==> src/rtl/mc_pkg.sv <==
// Shared constants for the multicycle sequencer: opcode/funct values,
// ALU function codes, next-PC select encodings and the FSM state type.
package mc_pkg;

  localparam logic [5:0] OP_RTYPE = 6'b000000;
  localparam logic [5:0] OP_J     = 6'b000010;
  localparam logic [5:0] OP_JAL   = 6'b000011;
  localparam logic [5:0] OP_BEQ   = 6'b000100;
  localparam logic [5:0] OP_BNE   = 6'b000101;
  localparam logic [5:0] OP_ADDI  = 6'b001000;
  localparam logic [5:0] OP_SLTI  = 6'b001010;
  localparam logic [5:0] OP_ANDI  = 6'b001100;
  localparam logic [5:0] OP_ORI   = 6'b001101;
  localparam logic [5:0] OP_LUI   = 6'b001111;
  localparam logic [5:0] OP_LW    = 6'b100011;
  localparam logic [5:0] OP_SW    = 6'b101011;
  localparam logic [5:0] OP_HALT  = 6'b111111;

  localparam logic [5:0] FN_JR    = 6'b001000;
  localparam logic [5:0] FN_MULT  = 6'b011000;
  localparam logic [5:0] FN_DIV   = 6'b011010;

  localparam logic [5:0] ALU_ADD  = 6'b100000;
  localparam logic [5:0] ALU_SUB  = 6'b100010;
  localparam logic [5:0] ALU_AND  = 6'b100100;
  localparam logic [5:0] ALU_OR   = 6'b100101;
  localparam logic [5:0] ALU_SLT  = 6'b101010;
  localparam logic [5:0] ALU_NOP  = 6'b000000;

  localparam logic [1:0] CP_SEQ    = 2'b00;
  localparam logic [1:0] CP_REG    = 2'b01;
  localparam logic [1:0] CP_JUMP   = 2'b10;
  localparam logic [1:0] CP_BRANCH = 2'b11;

  typedef enum logic [2:0] {
    ST_IDLE,
    ST_FETCH,
    ST_DECODE,
    ST_EXEC,
    ST_MEM,
    ST_WB,
    ST_HALT
  } state_t;

  function automatic logic is_long_funct(input logic [5:0] fn);
    return (fn == FN_MULT) || (fn == FN_DIV);
  endfunction

endpackage

==> src/rtl/mc_decode.sv <==
// Combinational instruction classifier: turns the latched opcode/funct into
// the control attributes the sequencer FSM and datapath strobes need.
module mc_decode
  import mc_pkg::*;
#(
  parameter int OPW = 6,
  parameter int FW  = 6
) (
  input  logic [OPW-1:0] opcode,
  input  logic [FW-1:0]  funct,
  output logic           is_long,
  output logic           is_mem,
  output logic           is_store,
  output logic           is_halt,
  output logic           wr_reg,
  output logic           wr_lr,
  output logic [FW-1:0]  alu_func,
  output logic [1:0]     cp_type
);

  logic is_r;
  logic is_jr;
  logic is_branch;
  logic is_jump;
  logic is_imm_alu;

  assign is_r       = (opcode == OPW'(OP_RTYPE));
  assign is_jr      = is_r && (funct == FW'(FN_JR));
  assign is_branch  = (opcode == OPW'(OP_BEQ)) || (opcode == OPW'(OP_BNE));
  assign is_jump    = (opcode == OPW'(OP_J)) || (opcode == OPW'(OP_JAL));
  assign is_imm_alu = (opcode == OPW'(OP_ADDI)) || (opcode == OPW'(OP_ANDI)) ||
                      (opcode == OPW'(OP_ORI))  || (opcode == OPW'(OP_SLTI)) ||
                      (opcode == OPW'(OP_LUI));

  assign is_long  = is_r && ((funct == FW'(FN_MULT)) || (funct == FW'(FN_DIV)));
  assign is_mem   = (opcode == OPW'(OP_LW)) || (opcode == OPW'(OP_SW));
  assign is_store = (opcode == OPW'(OP_SW));
  assign is_halt  = (opcode == OPW'(OP_HALT));
  assign wr_lr    = (opcode == OPW'(OP_JAL));

  // Unknown opcodes fall through every term and retire as pure PC updates.
  assign wr_reg   = (is_r && !is_jr) || is_imm_alu || (opcode == OPW'(OP_LW));

  always_comb begin
    alu_func = FW'(ALU_NOP);
    if (is_r) begin
      alu_func = funct;
    end else if (opcode == OPW'(OP_ADDI)) begin
      alu_func = FW'(ALU_ADD);
    end else if (opcode == OPW'(OP_ANDI)) begin
      alu_func = FW'(ALU_AND);
    end else if (opcode == OPW'(OP_ORI)) begin
      alu_func = FW'(ALU_OR);
    end else if (opcode == OPW'(OP_SLTI)) begin
      alu_func = FW'(ALU_SLT);
    end else if (is_branch) begin
      alu_func = FW'(ALU_SUB);
    end
  end

  always_comb begin
    cp_type = CP_SEQ;
    if (is_jr || is_halt) begin
      cp_type = CP_REG;
    end else if (is_jump) begin
      cp_type = CP_JUMP;
    end else if (is_branch) begin
      cp_type = CP_BRANCH;
    end
  end

endmodule

==> src/rtl/mc_sequencer.sv <==
// Multicycle instruction sequencer: FETCH/DECODE/EXEC/MEM/WB FSM with memory
// handshakes, long-op exec counter, req/ack watchdog and retired counter.
module mc_sequencer
  import mc_pkg::*;
#(
  parameter int OPW      = 6,
  parameter int FW       = 6,
  parameter int LONG_LAT = 4,
  parameter int TIMEOUT  = 255,
  parameter int CNT_W    = 32
) (
  input  logic             clk,
  input  logic             rstn,
  input  logic             start,
  input  logic             stop,
  output logic             imem_req,
  input  logic             imem_ack,
  input  logic [OPW-1:0]   opcode_in,
  input  logic [FW-1:0]    funct_in,
  output logic             dmem_req,
  output logic             dmem_we,
  input  logic             dmem_ack,
  output logic             ir_load,
  output logic [FW-1:0]    alu_func,
  output logic [1:0]       cp_type,
  output logic             write_pc,
  output logic             write_reg,
  output logic             write_lr,
  output logic             busy,
  output logic             halted,
  output logic             fault,
  output logic [CNT_W-1:0] retired
);

  localparam int EXW = (LONG_LAT > 1) ? $clog2(LONG_LAT) : 1;
  localparam int WDW = (TIMEOUT > 1) ? $clog2(TIMEOUT + 1) : 1;

  state_t           state_reg, state_next;
  logic [OPW-1:0]   opcode_reg;
  logic [FW-1:0]    funct_reg;
  logic [EXW-1:0]   exec_cnt_reg, exec_cnt_next;
  logic [WDW-1:0]   wd_cnt_reg, wd_cnt_next;
  logic             fault_reg, fault_next;
  logic [CNT_W-1:0] retired_reg;

  logic             dec_is_long;
  logic             dec_is_mem;
  logic             dec_is_store;
  logic             dec_is_halt;
  logic             dec_wr_reg;
  logic             dec_wr_lr;
  logic [FW-1:0]    dec_alu_func;
  logic [1:0]       dec_cp_type;

  logic             req_active;
  logic             ack_seen;
  logic             wd_expired;

  mc_decode #(
    .OPW (OPW),
    .FW  (FW)
  ) u_decode (
    .opcode   (opcode_reg),
    .funct    (funct_reg),
    .is_long  (dec_is_long),
    .is_mem   (dec_is_mem),
    .is_store (dec_is_store),
    .is_halt  (dec_is_halt),
    .wr_reg   (dec_wr_reg),
    .wr_lr    (dec_wr_lr),
    .alu_func (dec_alu_func),
    .cp_type  (dec_cp_type)
  );

  assign req_active = (state_reg == ST_FETCH) || (state_reg == ST_MEM);
  assign ack_seen   = ((state_reg == ST_FETCH) && imem_ack) ||
                      ((state_reg == ST_MEM) && dmem_ack);
  // The counter sits at TIMEOUT-1 during the TIMEOUT-th unanswered req cycle.
  assign wd_expired = (TIMEOUT != 0) && req_active && !ack_seen &&
                      (wd_cnt_reg == WDW'(TIMEOUT - 1));

  always_ff @(posedge clk) begin
    if (!rstn) begin
      state_reg    <= ST_IDLE;
      exec_cnt_reg <= '0;
      wd_cnt_reg   <= '0;
      fault_reg    <= 1'b0;
    end else begin
      state_reg    <= state_next;
      exec_cnt_reg <= exec_cnt_next;
      wd_cnt_reg   <= wd_cnt_next;
      fault_reg    <= fault_next;
    end
  end

  always_ff @(posedge clk) begin
    if (!rstn) begin
      opcode_reg  <= '0;
      funct_reg   <= '0;
      retired_reg <= '0;
    end else begin
      if ((state_reg == ST_FETCH) && imem_ack) begin
        opcode_reg <= opcode_in;
        funct_reg  <= funct_in;
      end
      if (state_reg == ST_WB) begin
        retired_reg <= retired_reg + CNT_W'(1);
      end
    end
  end

  always_comb begin
    state_next    = state_reg;
    exec_cnt_next = exec_cnt_reg;
    wd_cnt_next   = '0;
    fault_next    = fault_reg;

    case (state_reg)
      ST_IDLE: begin
        if (start) state_next = ST_FETCH;
      end
      ST_FETCH: begin
        if (imem_ack) state_next = ST_DECODE;
      end
      ST_DECODE: begin
        if (dec_is_halt) begin
          state_next = ST_HALT;
        end else begin
          state_next    = ST_EXEC;
          exec_cnt_next = dec_is_long ? EXW'(LONG_LAT - 1) : '0;
        end
      end
      ST_EXEC: begin
        if (exec_cnt_reg != '0) begin
          exec_cnt_next = exec_cnt_reg - EXW'(1);
        end else begin
          state_next = dec_is_mem ? ST_MEM : ST_WB;
        end
      end
      ST_MEM: begin
        if (dmem_ack) state_next = ST_WB;
      end
      ST_WB: begin
        state_next = stop ? ST_IDLE : ST_FETCH;
      end
      ST_HALT: begin
        if (start) state_next = ST_FETCH;
      end
      default: begin
        state_next = ST_IDLE;
      end
    endcase

    // Counter is zero on every entry to FETCH/MEM since all other states clear it.
    if (req_active && !ack_seen && (TIMEOUT != 0)) begin
      if (wd_expired) begin
        state_next = ST_HALT;
        fault_next = 1'b1;
      end else begin
        wd_cnt_next = wd_cnt_reg + WDW'(1);
      end
    end
  end

  always_comb begin
    imem_req  = 1'b0;
    ir_load   = 1'b0;
    dmem_req  = 1'b0;
    dmem_we   = 1'b0;
    write_pc  = 1'b0;
    write_reg = 1'b0;
    write_lr  = 1'b0;
    alu_func  = '0;
    cp_type   = CP_SEQ;
    busy      = (state_reg != ST_IDLE) && (state_reg != ST_HALT);
    halted    = (state_reg == ST_HALT);

    case (state_reg)
      ST_FETCH: begin
        imem_req = 1'b1;
        ir_load  = imem_ack;
      end
      ST_EXEC: begin
        alu_func = dec_alu_func;
        cp_type  = dec_cp_type;
      end
      ST_MEM: begin
        dmem_req = 1'b1;
        dmem_we  = dec_is_store;
        alu_func = dec_alu_func;
        cp_type  = dec_cp_type;
      end
      ST_WB: begin
        write_pc  = 1'b1;
        write_reg = dec_wr_reg;
        write_lr  = dec_wr_lr;
        alu_func  = dec_alu_func;
        cp_type   = dec_cp_type;
      end
      default: begin
      end
    endcase
  end

  assign fault   = fault_reg;
  assign retired = retired_reg;

endmodule

==> config.mk <==
export PLATFORM = ihp-sg13g2
export DESIGN_NAME = mc_sequencer
export DESIGN_NICKNAME = d
export VERILOG_FILES = /design/src/rtl/mc_pkg.sv /design/src/rtl/mc_decode.sv /design/src/rtl/mc_sequencer.sv
export SDC_FILE = /design/constraint.sdc
export NUM_CORES = 1
export LEC_CHECK = 0
export BUFFER_PORTS_ARGS = -buffer_cell sg13g2_buf_2
export CAP_MARGIN = 20
export CORE_ASPECT_RATIO = 1.75
export CORE_MARGIN = 20
export CORE_UTILIZATION = 60
export DETAILED_ROUTE_END_ITERATION = 12
export PLACE_DENSITY = 0.87
export SLEW_MARGIN = 40
export SYNTH_ARGS = -nofsm -noshare
export SYNTH_HDL_FRONTEND = slang
export SYNTH_SLANG_ARGS = --single-unit
==> constraint.sdc <==
create_clock -name clk -period 3.4 [get_ports clk]
set_input_delay 0.17 -clock clk [delete_from_list [all_inputs] [get_ports clk]]
set_output_delay 0.17 -clock clk [all_outputs]
set_load 0.01 [all_outputs]
# --- Word-level counts from Yosys, hierarchy flattened ---
# Cells that the tools add are included.
word_totals:
  regBits: 58
  input_bits: 18
  out_inout_bits: 50
  word_cells: 102
op_classes:
  addsub: 3
  eq_ne: 25
  muxes: 32
  bitwise: 2
  reduce_logical: 33
ops:
  columns: ["cell", "n"]
  rows:
  - ["$mux W6", 7]
  - ["$eq A6 B4 Y1 const B", 6]
  - ["$add A32 B1 Y32 const B", 1]
  - ["$mux W3", 7]
  - ["$eq A6 B6 Y1 const B", 3]
  - ["$pmux W3 S6", 1]
  - ["$mux W2", 7]
  - ["$logic_or A1 B1 Y1", 13]
  - ["$eq A6 B2 Y1 const B", 2]
  - ["$eq A6 B3 Y1 const B", 2]
  - ["$eq A6 B5 Y1 const B", 2]
  - ["$eq A3 B3 Y1 const B", 3]
  - ["$mux W1", 9]
  - ["$add A8 B1 Y8 const B", 1]
  - ["$eq A8 B8 Y1 const B", 1]
  - ["$logic_and A1 B1 Y1", 8]
  - ["$eq A3 B2 Y1 const B", 2]
  - ["$logic_not A6 Y1", 1]
  - ["$reduce_or A3 Y1", 2]
  - ["$ne A2 B2 Y1 const B", 2]
  - ["$pmux W2 S2", 1]
  - ["$reduce_bool A2 Y1", 2]
  - ["$eq A3 B1 Y1 const B", 1]
  - ["$logic_not A3 Y1", 1]
  - ["other kinds (8)", 10]

# --- Longest topological paths before layout ---
# Gate-level depths: netlist of run 1.
depth:
  ltp_word: 9
  ltp_mapped: 8
  mapped_depth_nobuf: 6

# --- Hierarchy ---
# Synthesis of run 1 repeated with hierarchy kept, for this count alone.
unflattened:
  cells_unflattened: 391
  area_unflattened_um2: 6067.2
modules_own_cells:
  columns: ["module", "instances", "cells_each", "area_each_um2", "seq_area_each_um2"]
  rows:
  - ["mc_sequencer", 1, 335, 5535.7, 2841.4]
  - ["mc_decode", 1, 56, 531.5, 0.0]

# --- Worst setup path before layout of run 1 ---
# Ideal clock, no wire load.
synth_timing:
  path_kind: "register to register"
  from: "reg retired_reg[1], in the netlist retired[1]"
  to: "reg retired_reg[21], in the netlist retired[21]"
  setup_ps: 126
  t_arrival_ps: 1271
  t_required_ps: 3274
  path_slack_ps: 2003
  path_stages_with_launch: 7
  n_path_buf: 1
  synth_period_minus_slack_ps: 1397
  path_cell_list: "dfrbpq_1 -> nand4_1 -> nor4_2 -> nand4_1 -> buf_4 -> or3_1 -> a21oi_1"
synth_between:
  elab_chain_cells: 1
synth_lines:
  columns: ["element", "line", "text"]
  rows:
  - ["from (decl)", "mc_sequencer.sv:44", "logic [CNT_W-1:0] retired_reg;"]
  - ["from (signal assigned)", "mc_sequencer.sv:107", "retired_reg <= retired_reg + CNT_W'(1);"]
  - ["$add A32 B1 Y32", "mc_sequencer.sv:107", null]
# Every way passes these cells.
# A chain may end at the register's enable or synchronous reset.

# --- Worst setup path in the final report of run 1 ---
layout_timing:
  from: "reg state_reg[1]"
  to: "out alu_func[3]"
layout_between:
  elab_chain_cells: 3
  elab_cells_between_ends: 5
  classes_between: "eq/ne (3); mux (1); reduce/logical (1)"
layout_lines:
  columns: ["element", "line", "text"]
  rows:
  - ["from (decl)", "mc_sequencer.sv:38", "state_t state_reg, state_next;"]
  - ["from (signal assigned)", "mc_sequencer.sv:89", "state_reg <= state_next;"]
  - ["$eq A3 B3 Y1 / $eq A3 B2 Y1 (equally long branches)", "mc_sequencer.sv:178", "case (state_reg)"]
  - ["$reduce_or A3 Y1 (no line) *", null, null]
  - ["$mux W6 *", "mc_sequencer.sv:178", null]
  - ["to (decl)", "mc_sequencer.sv:24", "output logic [FW-1:0] alu_func,"]
# Every way passes the cells marked *; elsewhere a longest branch is shown, timed or not.

==> flow_results.xml, run 1 <==
<?xml version="1.0" encoding="UTF-8"?>
<metrics>
  <group name="power">
    <metric name="total_power_after_layout" unit="W">0.00159</metric>
    <metric name="p_int" unit="W">0.00133</metric>
    <metric name="total_switching_power" unit="W">0.000252</metric>
    <metric name="leakage" unit="nW">161</metric>
    <metric name="powerDensity" unit="nW/um^2">216</metric>
    <metric name="power_switching_share" unit="">0.159</metric>
    <metric name="p_comb_frac" unit="">0.056</metric>
    <metric name="power_share_of_the_sequential_group" unit="">0.596</metric>
    <metric name="power_share_of_the_clock_group" unit="">0.348</metric>
    <metric name="ir_worst_vdd" unit="V">0.00188</metric>
  </group>
  <group name="min_path">
    <metric name="worst_hold_end" unit="">opcode_reg[5]</metric>
    <metric name="hold_path_class" unit="">input port to register</metric>
    <metric name="hold_path.startpoint" unit="">opcode_in[5]</metric>
    <metric name="whs_path_depth" unit="">3</metric>
  </group>
  <group name="sta">
    <metric name="finalSetupViolCount" unit="">0</metric>
    <metric name="max_fanout_violation_count" unit="">1</metric>
    <metric name="worst_slew_pin_tran" unit="ns">0.310</metric>
    <metric name="final.hold.worst_slack" unit="ns">0.0124</metric>
    <metric name="layout_min_cycle_time" unit="ns">1.71</metric>
    <metric name="hold_viol" unit="">0</metric>
    <metric name="grt_setup_unrepaired" unit="">false</metric>
    <metric name="tns" unit="ns">0</metric>
    <metric name="fmax" unit="MHz">585</metric>
    <metric name="final_min_period_over_clock_period" unit="">0.502</metric>
    <metric name="final.setup_skew" unit="ns">0.00716</metric>
    <metric name="worst_slew_margin_rel" unit="">0.876</metric>
    <metric name="maxSlewViolCount" unit="">0</metric>
  </group>
  <group name="grt">
    <metric name="grt-ovfl-total" unit="">0</metric>
    <metric name="grt_max_degree" unit="">17</metric>
    <metric name="grt_pass1_wl" unit="mm">18.9</metric>
    <metric name="initial_antenna_violation_count" unit="">0</metric>
    <metric name="grt_pass1_vias" unit="">2954</metric>
    <metric name="grtUsageTotal" unit="">0.0898</metric>
  </group>
  <group name="status">
    <metric name="violations" unit="">max-fanout violations</metric>
    <metric name="status" unit="">finished with violations</metric>
  </group>
  <group name="floorplan">
    <metric name="starting_utilization_of_the_core_area" unit="">0.629</metric>
    <metric name="die_h" unit="microns">170</metric>
    <metric name="core-area" unit="sq um">9220</metric>
    <metric name="tap_cells" unit="">0</metric>
    <metric name="dieArea" unit="sq um">19500</metric>
    <metric name="die_width" unit="microns">114</metric>
    <metric name="rows" unit="">33</metric>
    <metric name="pin_count" unit="">68</metric>
  </group>
  <group name="synthesis">
    <metric name="post_synth_and_or_nand_nor_area_fraction" unit="">0.299</metric>
    <metric name="mappedNetlistArea" unit="sq um">5800</metric>
    <metric name="ys_ff_latch" unit="">58</metric>
    <metric name="synth.area.mux_share" unit="">0.00625</metric>
    <metric name="synth_cell_types" unit="">32</metric>
    <metric name="synthesized_area_per_cell" unit="sq um">15.6</metric>
    <metric name="yosys.area_share.xor_xnor" unit="">0.0725</metric>
    <metric name="synth_compound_area_frac" unit="">0.0937</metric>
    <metric name="synth_instances" unit="">371</metric>
    <metric name="synth-seq-area-share" unit="">0.490</metric>
    <metric name="synth.yosys.warnings" unit="">1</metric>
    <metric name="synth_comb_area_leader" unit="">simple AND/OR/NAND/NOR gates</metric>
  </group>
  <group name="flow_run">
    <metric name="max-cap-violations" unit="">0</metric>
  </group>
  <group name="setup_path">
    <metric name="setup.reg_to_reg.worst_slack" unit="ns">1.81</metric>
    <metric name="ff_to_ff_path_depth" unit="">6</metric>
    <metric name="cp_num_cells" unit="">6</metric>
    <metric name="cp_common_cell" unit="">sg13g2_nand2_1</metric>
    <metric name="setup.worst_path.start_class" unit="">register</metric>
    <metric name="crit_path_slowest_cell" unit="">sg13g2_nand3b_1</metric>
    <metric name="slowest_delay" unit="ns">0.28</metric>
    <metric name="crit_buf_inv" unit="">2</metric>
    <metric name="worstPathRequired" unit="ns">3.23</metric>
    <metric name="rr_endpoint" unit="">retired[20]</metric>
    <metric name="crit_fanout" unit="">8</metric>
    <metric name="timing.critical_path.cells" unit="">buf_1 -&gt; nand3b_1 -&gt; nand2_1 -&gt; nand2_1 -&gt; nor4_1 -&gt; buf_2</metric>
    <metric name="timing.critical_path.max_delay_family" unit="">simple AND/OR/NAND/NOR gates</metric>
    <metric name="worstReg2RegStart" unit="">retired[0]</metric>
    <metric name="worst_ep_arrival_time" unit="ns">1.54</metric>
    <metric name="worst-setup-path-type" unit="">register to primary output</metric>
    <metric name="setup.worst_path.end_class" unit="">primary output</metric>
  </group>
  <group name="cts">
    <metric name="cts.clk_slew.worst_paths" unit="ns">0.03</metric>
    <metric name="cts_root_buffer" unit="">sg13g2_buf_4</metric>
    <metric name="postCtsResizedCells" unit="">0</metric>
    <metric name="tritoncts.num_buffers" unit="">17</metric>
    <metric name="cts_tree" unit="">done</metric>
    <metric name="clock_latency" unit="ns">0.33</metric>
    <metric name="number_of_clock_sinks_seen_by_cts" unit="">58</metric>
    <metric name="cts-root-to-sink-buffers" unit="">2</metric>
    <metric name="cts_htree_levels" unit="">4</metric>
  </group>
  <group name="placed_design">
    <metric name="io_buffer_count" unit="">67</metric>
    <metric name="gp_routability_congestion" unit="">0.522</metric>
    <metric name="dp.cells" unit="">499</metric>
    <metric name="dpl.hpwl" unit="mm">9.39</metric>
  </group>
  <group name="routing">
    <metric name="route.metal4.wl" unit="microns">936</metric>
    <metric name="number_of_optimization_iterations_in_the_first_detailed_route_pass" unit="">4</metric>
    <metric name="detailroute.wirelength.metal3" unit="mm">4.16</metric>
    <metric name="routedLengthmetal2" unit="mm">6.85</metric>
    <metric name="routed_wire_length_per_instance" unit="microns">22.6</metric>
    <metric name="detailedRoute.firstIterationViolations" unit="">202</metric>
    <metric name="drt_drc_violations_left" unit="">0</metric>
    <metric name="final_antenna_net_count" unit="">0</metric>
    <metric name="vias" unit="">3024</metric>
    <metric name="route.final.wire_length" unit="mm">12.0</metric>
    <metric name="detail_route.vias_per_cell" unit="">5.73</metric>
  </group>
  <group name="final_layout">
    <metric name="antenna_cells" unit="">0</metric>
    <metric name="design.final.nets" unit="">542</metric>
    <metric name="fraction_of_final_layout_cells_sized_beyond_drive_strength_1" unit="">0.170</metric>
    <metric name="most_common_cell_after_layout_fill_and_taps_aside" unit="">sg13g2_buf_2</metric>
    <metric name="area_delta_synth_final" unit="%">26.7</metric>
    <metric name="flip_flop_count_of_the_largest_register_after_layout" unit="">32</metric>
    <metric name="layout_common_cells" unit="">sg13g2_buf_2 (67), sg13g2_dfrbpq_1 (58), sg13g2_tiehi (58), sg13g2_nor2_1 (48), sg13g2_a21oi_1 (34)</metric>
    <metric name="post_layout_nonfiller_instances" unit="">528</metric>
  </group>
</metrics>
==> power by group through the flow <==
stage / clock, W / combinational (W) / sequential, W
2_1_floorplan: 0 / 0.0000597 / 0.000950
3_3_place_gp: 0 / 0.0000792 / 0.000954
3_5_place_dp: 0 / 0.0000812 / 0.000954
4_1_cts: 0.000562 / 0.0000848 / 0.000945
5_1_grt: 0.000596 / 0.0000989 / 0.000946
6_report: 0.000552 / 0.0000888 / 0.000945
==> layout make-up <==
type | instances | area, sq um
sequential | 58 | 2840
multi-input combinational | 281 | 2730
fill | 378 | 1870
timing repair buffer | 93 | 851
tie | 58 | 421
clock buffer | 17 | 392
inverter | 15 | 81.6
clock inverter | 6 | 32.7
==> cell usage after synthesis <==
cell	count	area share
sg13g2_buf_4	1	0.0025
sg13g2_buf_1	14	0.018
sg13g2_nand3b_1	3	0.0066
sg13g2_nand2_1	27	0.034
sg13g2_nor3_2	1	0.0028
sg13g2_or3_1	6	0.013
sg13g2_nand2b_2	1	0.0025
sg13g2_mux2_1	2	0.0063
sg13g2_nor4_2	1	0.0038
sg13g2_nand3_1	21	0.033
sg13g2_inv_1	15	0.014
sg13g2_a21oi_1	34	0.053
sg13g2_nor2b_1	13	0.020
sg13g2_nand2b_1	17	0.027
sg13g2_xor2_1	16	0.040
sg13g2_nand4_1	15	0.028
sg13g2_a221oi_1	1	0.0025
sg13g2_dfrbpq_1	58	0.49
sg13g2_xnor2_1	13	0.033
sg13g2_nor3_1	7	0.011
sg13g2_buf_8	1	0.0041
sg13g2_tiehi	1	0.0013
sg13g2_nor4_1	3	0.0056
sg13g2_nor2_1	48	0.060
sg13g2_or3_2	2	0.0050
sg13g2_and4_1	2	0.0050
sg13g2_and4_2	1	0.0028
sg13g2_and3_1	2	0.0044
sg13g2_and2_1	20	0.031
sg13g2_o21ai_1	16	0.025
sg13g2_a22oi_1	7	0.013
sg13g2_or2_1	2	0.0031
==> layer usage <==
| layer | track usage | share of wire |
|---|---|---|
| Metal2 | 0.256 | 0.57 |
| Metal3 | 0.111 | 0.35 |
| Metal4 | 0.00923 | 0.078 |
| Metal5 | 0 | 0.00025 |
==> cell families after synthesis <==
family / Yosys count
AO/OA/AOI/OAI: 58
XOR/XNOR: 29
buffers and inverters: 31
flip-flops: 58
multiplexers: 2
other: 1
AND/OR/NAND/NOR: 192
==> how the worst max path moves through the flow <==
stage,slack (ns),start,end
global route,1.56,state_reg[1],alu_func[3]
detailed placement,1.85,retired[0],retired[20]
floorplan,2.00,retired[1],retired[21]
finish,1.69,state_reg[1],alu_func[3]
CTS,1.69,state_reg[1],alu_func[3]
global placement,1.95,state_reg[0],retired[20]
==> through the flow <==
stage	worst slack (ns)	cell area [sq um]	utilization
after floorplan	2.00	6220	-
after global placement	1.95	6830	0.741
after detailed placement	1.85	6830	0.741
after CTS	1.69	7320	0.794
after global routing	1.56	7350	0.798
final	1.69	7350	0.798
==> worst min-delay path, delay by kind of cell <==
kind / cells / cell delay (ns)
AOI/OAI and AO/OA: 1 / 0.05
and+or+nand+nor: 1 / 0.03
buffers and inverters: 1 / 0.06
==> repair_timing <==
action | 4_1_cts | 5_1_grt
hold endpoints to repair | 4 | 2
hold buffers | 4 | 2
setup buffers | 0 | 0
Power figures use the tool's default switching activity.
==> run 2, diff against run 1 <==
- CORE_UTILIZATION: 60 -> 56
- PLACE_DENSITY: 0.87 -> 0.82
- clock period: 3.4 -> 1.6 ns (I/O delays scaled with it)
==> flow_results.xml, run 2 (synthesized netlist as in run 1, its figures left out) <==
<?xml version="1.0" encoding="UTF-8"?>
<metrics>
  <group name="routing">
    <metric name="detail_route.vias_per_cell" unit="">5.56</metric>
    <metric name="final_antenna_net_count" unit="">0</metric>
    <metric name="drt_drc_violations_left" unit="">0</metric>
    <metric name="route.final.wire_length" unit="mm">12.1</metric>
    <metric name="vias" unit="">3029</metric>
    <metric name="detailedRoute.firstIterationViolations" unit="">166</metric>
    <metric name="routed_wire_length_per_instance" unit="microns">22.2</metric>
    <metric name="number_of_optimization_iterations_in_the_first_detailed_route_pass" unit="">4</metric>
  </group>
  <group name="sta">
    <metric name="max_fanout_violation_count" unit="">1</metric>
    <metric name="layout_min_cycle_time" unit="ns">1.45</metric>
    <metric name="maxSlewViolCount" unit="">0</metric>
    <metric name="fmax" unit="MHz">690</metric>
    <metric name="worst_slew_margin_rel" unit="">0.870</metric>
    <metric name="worst_slew_pin_tran" unit="ns">0.327</metric>
    <metric name="finalSetupViolCount" unit="">0</metric>
    <metric name="final_min_period_over_clock_period" unit="">0.906</metric>
    <metric name="setup_slack" unit="ns">0.150</metric>
    <metric name="grt_setup_unrepaired" unit="">false</metric>
    <metric name="hold_viol" unit="">0</metric>
    <metric name="final.setup_skew" unit="ns">0.00484</metric>
    <metric name="tns" unit="ns">0</metric>
  </group>
  <group name="setup_path">
    <metric name="crit_buf_inv" unit="">1</metric>
    <metric name="worst_ep_arrival_time" unit="ns">1.65</metric>
    <metric name="worstReg2RegStart" unit="">state_reg[0]</metric>
    <metric name="ff_to_ff_path_depth" unit="">6</metric>
    <metric name="worstPathRequired" unit="ns">1.80</metric>
    <metric name="setup.worst_path.end_class" unit="">register</metric>
    <metric name="timing.critical_path.cells" unit="">nand4_1 -&gt; buf_1 -&gt; nor3_2 -&gt; nand3_1 -&gt; or3_1 -&gt; a21oi_1</metric>
    <metric name="worst-setup-path-type" unit="">register to register</metric>
    <metric name="rr_endpoint" unit="">retired[31]</metric>
    <metric name="crit_fanout" unit="">7</metric>
    <metric name="crit_path_slowest_cell" unit="">sg13g2_nand3_1</metric>
    <metric name="setup.reg_to_reg.worst_slack" unit="ns">0.15</metric>
    <metric name="timing.critical_path.max_delay_family" unit="">simple AND/OR/NAND/NOR gates</metric>
    <metric name="setup.worst_path.start_class" unit="">register</metric>
    <metric name="slowest_delay" unit="ns">0.26</metric>
  </group>
  <group name="final_layout">
    <metric name="flip_flop_count_of_the_largest_register_after_layout" unit="">32</metric>
    <metric name="finalInstanceArea" unit="sq um">7540</metric>
    <metric name="most_common_cell_after_layout_fill_and_taps_aside" unit="">sg13g2_buf_2</metric>
    <metric name="area_delta_synth_final" unit="%">29.9</metric>
    <metric name="layout_common_cells" unit="">sg13g2_buf_2 (67), sg13g2_dfrbpq_1 (58), sg13g2_tiehi (58), sg13g2_nor2_1 (48), sg13g2_a21oi_1 (34)</metric>
    <metric name="fraction_of_final_layout_cells_sized_beyond_drive_strength_1" unit="">0.167</metric>
    <metric name="design.final.nets" unit="">559</metric>
    <metric name="fin_util" unit="">0.764</metric>
    <metric name="antenna_cells" unit="">0</metric>
  </group>
  <group name="placed_design">
    <metric name="dpl-instance-area" unit="sq um">6900</metric>
    <metric name="io_buffer_count" unit="">67</metric>
    <metric name="dpl.hpwl" unit="mm">9.44</metric>
    <metric name="gp_routability_congestion" unit="">0.526</metric>
    <metric name="place_ws" unit="ns">0.163</metric>
  </group>
  <group name="floorplan">
    <metric name="pin_count" unit="">68</metric>
    <metric name="rows" unit="">34</metric>
    <metric name="core-area" unit="sq um">9870</metric>
    <metric name="tap_cells" unit="">0</metric>
    <metric name="starting_utilization_of_the_core_area" unit="">0.588</metric>
    <metric name="die_h" unit="microns">175</metric>
    <metric name="die_width" unit="microns">117</metric>
    <metric name="dieArea" unit="sq um">20400</metric>
  </group>
  <group name="grt">
    <metric name="grt_pass1_wl" unit="mm">19.4</metric>
    <metric name="grt-ovfl-total" unit="">0</metric>
    <metric name="global_route.usage.metal4" unit="">0.00253</metric>
    <metric name="grt_max_degree" unit="">17</metric>
    <metric name="metal3_usage" unit="">0.112</metric>
    <metric name="grt_pass1_vias" unit="">3048</metric>
    <metric name="gr-usage-metal2" unit="">0.245</metric>
    <metric name="busiest_layer" unit="">Metal2</metric>
    <metric name="grtUsageTotal" unit="">0.0855</metric>
    <metric name="initial_antenna_violation_count" unit="">0</metric>
  </group>
  <group name="flow_run">
    <metric name="max-cap-violations" unit="">0</metric>
  </group>
  <group name="cts">
    <metric name="cts_htree_levels" unit="">4</metric>
    <metric name="cts_tree" unit="">done</metric>
    <metric name="cts.clk_slew.worst_paths" unit="ns">0.03</metric>
    <metric name="clock_latency" unit="ns">0.33</metric>
    <metric name="tritoncts.num_buffers" unit="">17</metric>
    <metric name="cts_root_buffer" unit="">sg13g2_buf_4</metric>
    <metric name="number_of_clock_sinks_seen_by_cts" unit="">58</metric>
    <metric name="cts-root-to-sink-buffers" unit="">2</metric>
    <metric name="postCtsSetupRepairBufs" unit="">0</metric>
  </group>
  <group name="min_path">
    <metric name="worst_hold_end" unit="">state_reg[0]</metric>
    <metric name="hold_path_class" unit="">input port to register</metric>
    <metric name="whs_path_depth" unit="">4</metric>
    <metric name="hold_path.startpoint" unit="">start</metric>
  </group>
  <group name="status">
    <metric name="violations" unit="">max-fanout violations</metric>
    <metric name="status" unit="">finished with violations</metric>
  </group>
  <group name="power">
    <metric name="leakage" unit="nW">184</metric>
    <metric name="total_power_after_layout" unit="W">0.00340</metric>
    <metric name="ir_worst_vdd" unit="V">0.00394</metric>
    <metric name="powerDensity" unit="nW/um^2">450</metric>
  </group>
</metrics>
==> run 2: cell types whose count changed in the layout (fill, tap and decap cells not counted) <==
cell and delta:
sg13g2_buf_1 +10, sg13g2_dlygate4sd3_1 +7, sg13g2_and2_1 -1, sg13g2_and2_2 +1
==> run 2: timing repair <==
| item | in CTS | in global routing |
|---|---|---|
| hold buffers | 13 | 0 |
| resized for setup | 0 | 1 |
| hold endpoints to repair | 16 | 0 |
| setup endpoints to repair | 0 | 2 |
==> run 2: how the worst max path moves through the flow <==
stage               slack, ns         start     endpoint  depth (start not counted)
floorplan                0.20    retired[1]  retired[21]                          6
global placement         0.23  state_reg[0]  retired[26]                          6
detailed placement       0.16  state_reg[0]  retired[26]                          6
CTS                      0.12  state_reg[1]      ir_load                          6
global route           0.0001  state_reg[0]  retired[16]                          7
finish                   0.15  state_reg[0]  retired[31]                          6
==> run 2: area by class of cell <==
type	count	area (sq um)
tie cells	58	421
flip-flops and latches	58	2840
clock inverters	6	32.7
repair buffers	110	1040
inverters	15	81.6
clock buffers	17	392
multi-input cells	281	2740
fillers	462	2330
==> run 2: per-stage QoR <==
step | hold slack (ns) | cells
2_1_floorplan | 0.186 | 428
3_3_place_gp | 0.252 | 509
6_report | 0.0358 | 545
4_1_cts | 0.0181 | 545
5_1_grt | 0.0374 | 545
3_5_place_dp | 0.257 | 509
==> run 2: report_power, final <==
part	internal, W	switching [W]
Clock	0.000763	0.000427
Combinational	0.0000902	0.000107
Sequential	0.00199	0.0000181
Total	0.00284	0.000552
==> run 2: metal layers <==
metal | wire, microns | part of all wire | vias to the layer above
Metal5 | 0 | 0 | -
Metal2 | 7320 | 0.60 | 1363
Metal1 | - | - | 1599
Metal4 | 350 | 0.029 | 0
Metal3 | 4450 | 0.37 | 67
==> run 2: worst min-delay path, delay by kind of cell <==
family | cells | cell delay (ns)
simple gates | 1 | 0.08
compound gates | 2 | 0.12
buf+inv | 1 | 0.06
==> run 3, diff against run 2 <==
- ABC_AREA: not set -> 1
- CORE_UTILIZATION: 56 -> 55
==> flow_results.xml, run 3 <==
<?xml version="1.0" encoding="UTF-8"?>
<metrics>
  <group name="final_layout">
    <metric name="antenna_cells" unit="">0</metric>
    <metric name="design.final.nets" unit="">603</metric>
    <metric name="fraction_of_final_layout_cells_sized_beyond_drive_strength_1" unit="">0.237</metric>
    <metric name="flip_flop_count_of_the_largest_register_after_layout" unit="">32</metric>
    <metric name="most_common_cell_after_layout_fill_and_taps_aside" unit="">sg13g2_buf_2</metric>
    <metric name="layout.filler_cells" unit="">370</metric>
    <metric name="layout_common_cells" unit="">sg13g2_buf_2 (76), sg13g2_buf_1 (74), sg13g2_inv_1 (61), sg13g2_tiehi (58), sg13g2_dfrbpq_1 (55)</metric>
    <metric name="fin_util" unit="">0.831</metric>
    <metric name="area_delta_synth_final" unit="%">44.8</metric>
  </group>
  <group name="setup_path">
    <metric name="worst-setup-path-type" unit="">register to register</metric>
    <metric name="timing.critical_path.cells" unit="">inv_4 -&gt; nand3_1 -&gt; nor2_2 -&gt; nand4_1 -&gt; nor3_2 -&gt; nand4_1 -&gt; nor3_2 -&gt; nand4_1 -&gt; buf_1 -&gt; buf_1 -&gt; buf_1 -&gt; buf_1 -&gt; buf_1 -&gt; buf_1 -&gt; buf_1 -&gt; buf_1 -&gt; buf_2 -&gt; buf_2 -&gt; buf_1 -&gt; buf_1 -&gt; buf_2 -&gt; nor2_2 -&gt; nor2_1 -&gt; nor3_1</metric>
    <metric name="setup.reg_to_reg.worst_slack" unit="ns">-0.72</metric>
    <metric name="worstPathRequired" unit="ns">1.79</metric>
    <metric name="setup.worst_path.end_class" unit="">register</metric>
    <metric name="crit_path_slowest_cell" unit="">sg13g2_dfrbpq_2</metric>
    <metric name="worstReg2RegStart" unit="">state_reg[1]</metric>
    <metric name="timing.critical_path.max_delay_family" unit="">simple AND/OR/NAND/NOR gates</metric>
    <metric name="worst_ep_arrival_time" unit="ns">2.51</metric>
    <metric name="crit_buf_inv" unit="">14</metric>
    <metric name="slowest_delay" unit="ns">0.19</metric>
    <metric name="ff_to_ff_path_depth" unit="">24</metric>
    <metric name="cp_common_cell" unit="">sg13g2_buf_1</metric>
    <metric name="crit_fanout" unit="">2</metric>
    <metric name="setup.worst_path.start_class" unit="">register</metric>
    <metric name="rr_endpoint" unit="">retired[17]</metric>
  </group>
  <group name="synthesis">
    <metric name="synth.area.mux_share" unit="">0</metric>
    <metric name="synth_commonest_cells" unit="">sg13g2_nor2_1 (64), sg13g2_inv_1 (63), sg13g2_dfrbpq_1 (58)</metric>
    <metric name="ys_ff_latch" unit="">58</metric>
    <metric name="synth-seq-area-share" unit="">0.537</metric>
    <metric name="synth_top_cells_by_area" unit="">sg13g2_dfrbpq_1 (54%), sg13g2_nor2_1 (8.8%), sg13g2_nor3_1 (8.4%)</metric>
    <metric name="post-synth-top-area-cell" unit="">sg13g2_dfrbpq_1</metric>
    <metric name="mappedNetlistArea" unit="sq um">5290</metric>
    <metric name="synth_top_area_frac" unit="">0.537</metric>
    <metric name="synth.most_common_cell" unit="">sg13g2_nor2_1</metric>
    <metric name="synth_cell_types" unit="">24</metric>
    <metric name="synth_compound_area_frac" unit="">0.0762</metric>
    <metric name="synth.yosys.warnings" unit="">1</metric>
    <metric name="yosys.area_share.xor_xnor" unit="">0.00274</metric>
    <metric name="post_synth_and_or_nand_nor_area_fraction" unit="">0.305</metric>
    <metric name="synth_top_flop_cell" unit="">sg13g2_dfrbpq_1</metric>
    <metric name="synth_comb_area_leader" unit="">simple AND/OR/NAND/NOR gates</metric>
    <metric name="synth_instances" unit="">363</metric>
    <metric name="synthesized_area_per_cell" unit="sq um">14.6</metric>
  </group>
  <group name="sta">
    <metric name="worst_slew_margin_rel" unit="">0.876</metric>
    <metric name="layout_min_cycle_time" unit="ns">2.32</metric>
    <metric name="hold_viol" unit="">0</metric>
    <metric name="worst_slew_pin_tran" unit="ns">0.310</metric>
    <metric name="finalSetupViolCount" unit="">17</metric>
    <metric name="fmax" unit="MHz">430</metric>
    <metric name="final_min_period_over_clock_period" unit="">1.45</metric>
    <metric name="final.setup_skew" unit="ns">0.00349</metric>
    <metric name="maxSlewViolCount" unit="">0</metric>
    <metric name="max_fanout_violation_count" unit="">1</metric>
    <metric name="final.hold.worst_slack" unit="ns">0.0873</metric>
    <metric name="setup_slack" unit="ns">-0.724</metric>
    <metric name="tns" unit="ns">-8.29</metric>
    <metric name="grt_setup_unrepaired" unit="">true</metric>
  </group>
  <group name="cts">
    <metric name="clock_latency" unit="ns">0.33</metric>
    <metric name="cts_tree" unit="">done</metric>
    <metric name="cts_root_buffer" unit="">sg13g2_buf_4</metric>
    <metric name="cts_htree_levels" unit="">4</metric>
    <metric name="number_of_clock_sinks_seen_by_cts" unit="">58</metric>
    <metric name="tritoncts.num_buffers" unit="">17</metric>
    <metric name="cts.clk_slew.worst_paths" unit="ns">0.03</metric>
    <metric name="cts-root-to-sink-buffers" unit="">2</metric>
  </group>
  <group name="routing">
    <metric name="route.final.wire_length" unit="mm">11.7</metric>
    <metric name="detailedRoute.firstIterationViolations" unit="">163</metric>
    <metric name="routed_wire_length_per_instance" unit="microns">19.5</metric>
    <metric name="detail_route.vias_per_cell" unit="">5.17</metric>
    <metric name="vias" unit="">3090</metric>
    <metric name="number_of_optimization_iterations_in_the_first_detailed_route_pass" unit="">4</metric>
    <metric name="final_antenna_net_count" unit="">0</metric>
    <metric name="drt_drc_violations_left" unit="">0</metric>
  </group>
  <group name="grt">
    <metric name="grt_max_degree" unit="">17</metric>
    <metric name="busiest_layer" unit="">Metal2</metric>
    <metric name="grt-ovfl-total" unit="">0</metric>
    <metric name="gr-usage-metal2" unit="">0.259</metric>
    <metric name="grtUsageTotal" unit="">0.0876</metric>
    <metric name="metal3_usage" unit="">0.108</metric>
    <metric name="grt_pass1_vias" unit="">2896</metric>
    <metric name="initial_antenna_violation_count" unit="">0</metric>
    <metric name="grt_pass1_wl" unit="mm">18.2</metric>
    <metric name="global_route.usage.metal4" unit="">0</metric>
  </group>
  <group name="floorplan">
    <metric name="dieArea" unit="sq um">19400</metric>
    <metric name="tap_cells" unit="">0</metric>
    <metric name="die_h" unit="microns">170</metric>
    <metric name="die_width" unit="microns">114</metric>
    <metric name="core-area" unit="sq um">9220</metric>
    <metric name="rows" unit="">33</metric>
    <metric name="pin_count" unit="">68</metric>
    <metric name="starting_utilization_of_the_core_area" unit="">0.574</metric>
  </group>
  <group name="flow_run">
    <metric name="max-cap-violations" unit="">0</metric>
  </group>
  <group name="power">
    <metric name="power_share_of_the_clock_group" unit="">0.359</metric>
    <metric name="total_switching_power" unit="W">0.000591</metric>
    <metric name="total_power_after_layout" unit="W">0.00351</metric>
    <metric name="leakage" unit="nW">149</metric>
    <metric name="p_comb_frac" unit="">0.063</metric>
    <metric name="powerDensity" unit="nW/um^2">459</metric>
    <metric name="ir_worst_vdd" unit="V">0.00815</metric>
    <metric name="power_share_of_the_sequential_group" unit="">0.578</metric>
    <metric name="power_switching_share" unit="">0.168</metric>
    <metric name="p_int" unit="W">0.00292</metric>
  </group>
  <group name="min_path">
    <metric name="hold_path_class" unit="">input port to register</metric>
    <metric name="hold_path.startpoint" unit="">stop</metric>
    <metric name="whs_path_depth" unit="">4</metric>
    <metric name="worst_hold_end" unit="">state_reg[0]</metric>
  </group>
  <group name="status">
    <metric name="violations" unit="">max-fanout violations, negative setup slack</metric>
    <metric name="status" unit="">finished with violations</metric>
  </group>
  <group name="placed_design">
    <metric name="dpl.hpwl" unit="mm">8.72</metric>
    <metric name="gp_routability_congestion" unit="">0.519</metric>
    <metric name="io_buffer_count" unit="">67</metric>
  </group>
</metrics>
-- run 3: metal layers --
metal	vias up	wire [microns]
Metal5	-	33
Metal4	4	837
Metal3	139	4220
Metal2	1318	6600
Metal1	1629	-
-- run 3: power by group through the flow --
stage | Sequential, W | Clock [W] | Combinational (W)
2_1_floorplan | 0.00205 | 0 | 0.000123
3_3_place_gp | 0.00205 | 0 | 0.000185
3_5_place_dp | 0.00205 | 0 | 0.000189
4_1_cts | 0.00203 | 0.00128 | 0.000211
5_1_grt | 0.00203 | 0.00136 | 0.000249
6_report | 0.00203 | 0.00126 | 0.000222
-- run 3: worst max-delay path by stage --
stage / start / endpoint / cells after the start
6_report: state_reg[1] / retired[17] / 24
5_1_grt: state_reg[1] / retired[31] / 16
4_1_cts: state_reg[1] / retired[31] / 16
3_5_place_dp: state_reg[1] / retired[31] / 16
3_3_place_gp: state_reg[1] / retired[31] / 16
2_1_floorplan: state_reg[1] / retired[31] / 16
-- run 3: per-stage QoR --
step                      setup WS, ns  instances  area, sq um
after floorplan                 -0.846        420         5720
after global placement          -0.558        530         6640
after detailed placement        -0.647        530         6640
after CTS                       -0.618        592         7520
after global routing            -0.941        598         7660
final                           -0.724        598         7660
-- run 3: worst reg2reg max path: cells and delay by family (launching register included) --
kind	cells	stage delay (ns)
and+or+nand+nor	10	1.09
buffers and inverters	14	0.90
DFF	1	0.19
-- run 3: cell families (layout without fill, tap and decap cells) --
| group | after synthesis | count (layout) |
|---|---|---|
| AOI/OAI and AO/OA | 44 | 44 |
| DFF | 58 | 58 |
| buffers and inverters | 72 | 250 |
| xor gates and xnor gates | 1 | 1 |
| other | 1 | 58 |
| and+or+nand+nor | 187 | 187 |
-- run 3: what timing repair did --
action                                  CTS  global route
resized for setup                        14            25
endpoints found under the setup margin   14            21
hold buffers                             13             0
cloned                                    0             0
pin swaps                                 0             4
hold endpoints to repair                 13             0
setup buffers                            17             6
-- run 3: area by class of cell --
| type | instances | area [sq um] | share of cell area |
|---|---|---|---|
| clock buffers | 26 | 457 | 0.0597 |
| clock inverters | 6 | 32.7 | 0.00426 |
| inverters | 64 | 368 | 0.0481 |
| multi-input cells | 232 | 2160 | 0.282 |
| flip-flops and latches | 58 | 2850 | 0.372 |
| tie cells | 58 | 421 | 0.0550 |
| repair buffers | 154 | 1370 | 0.179 |
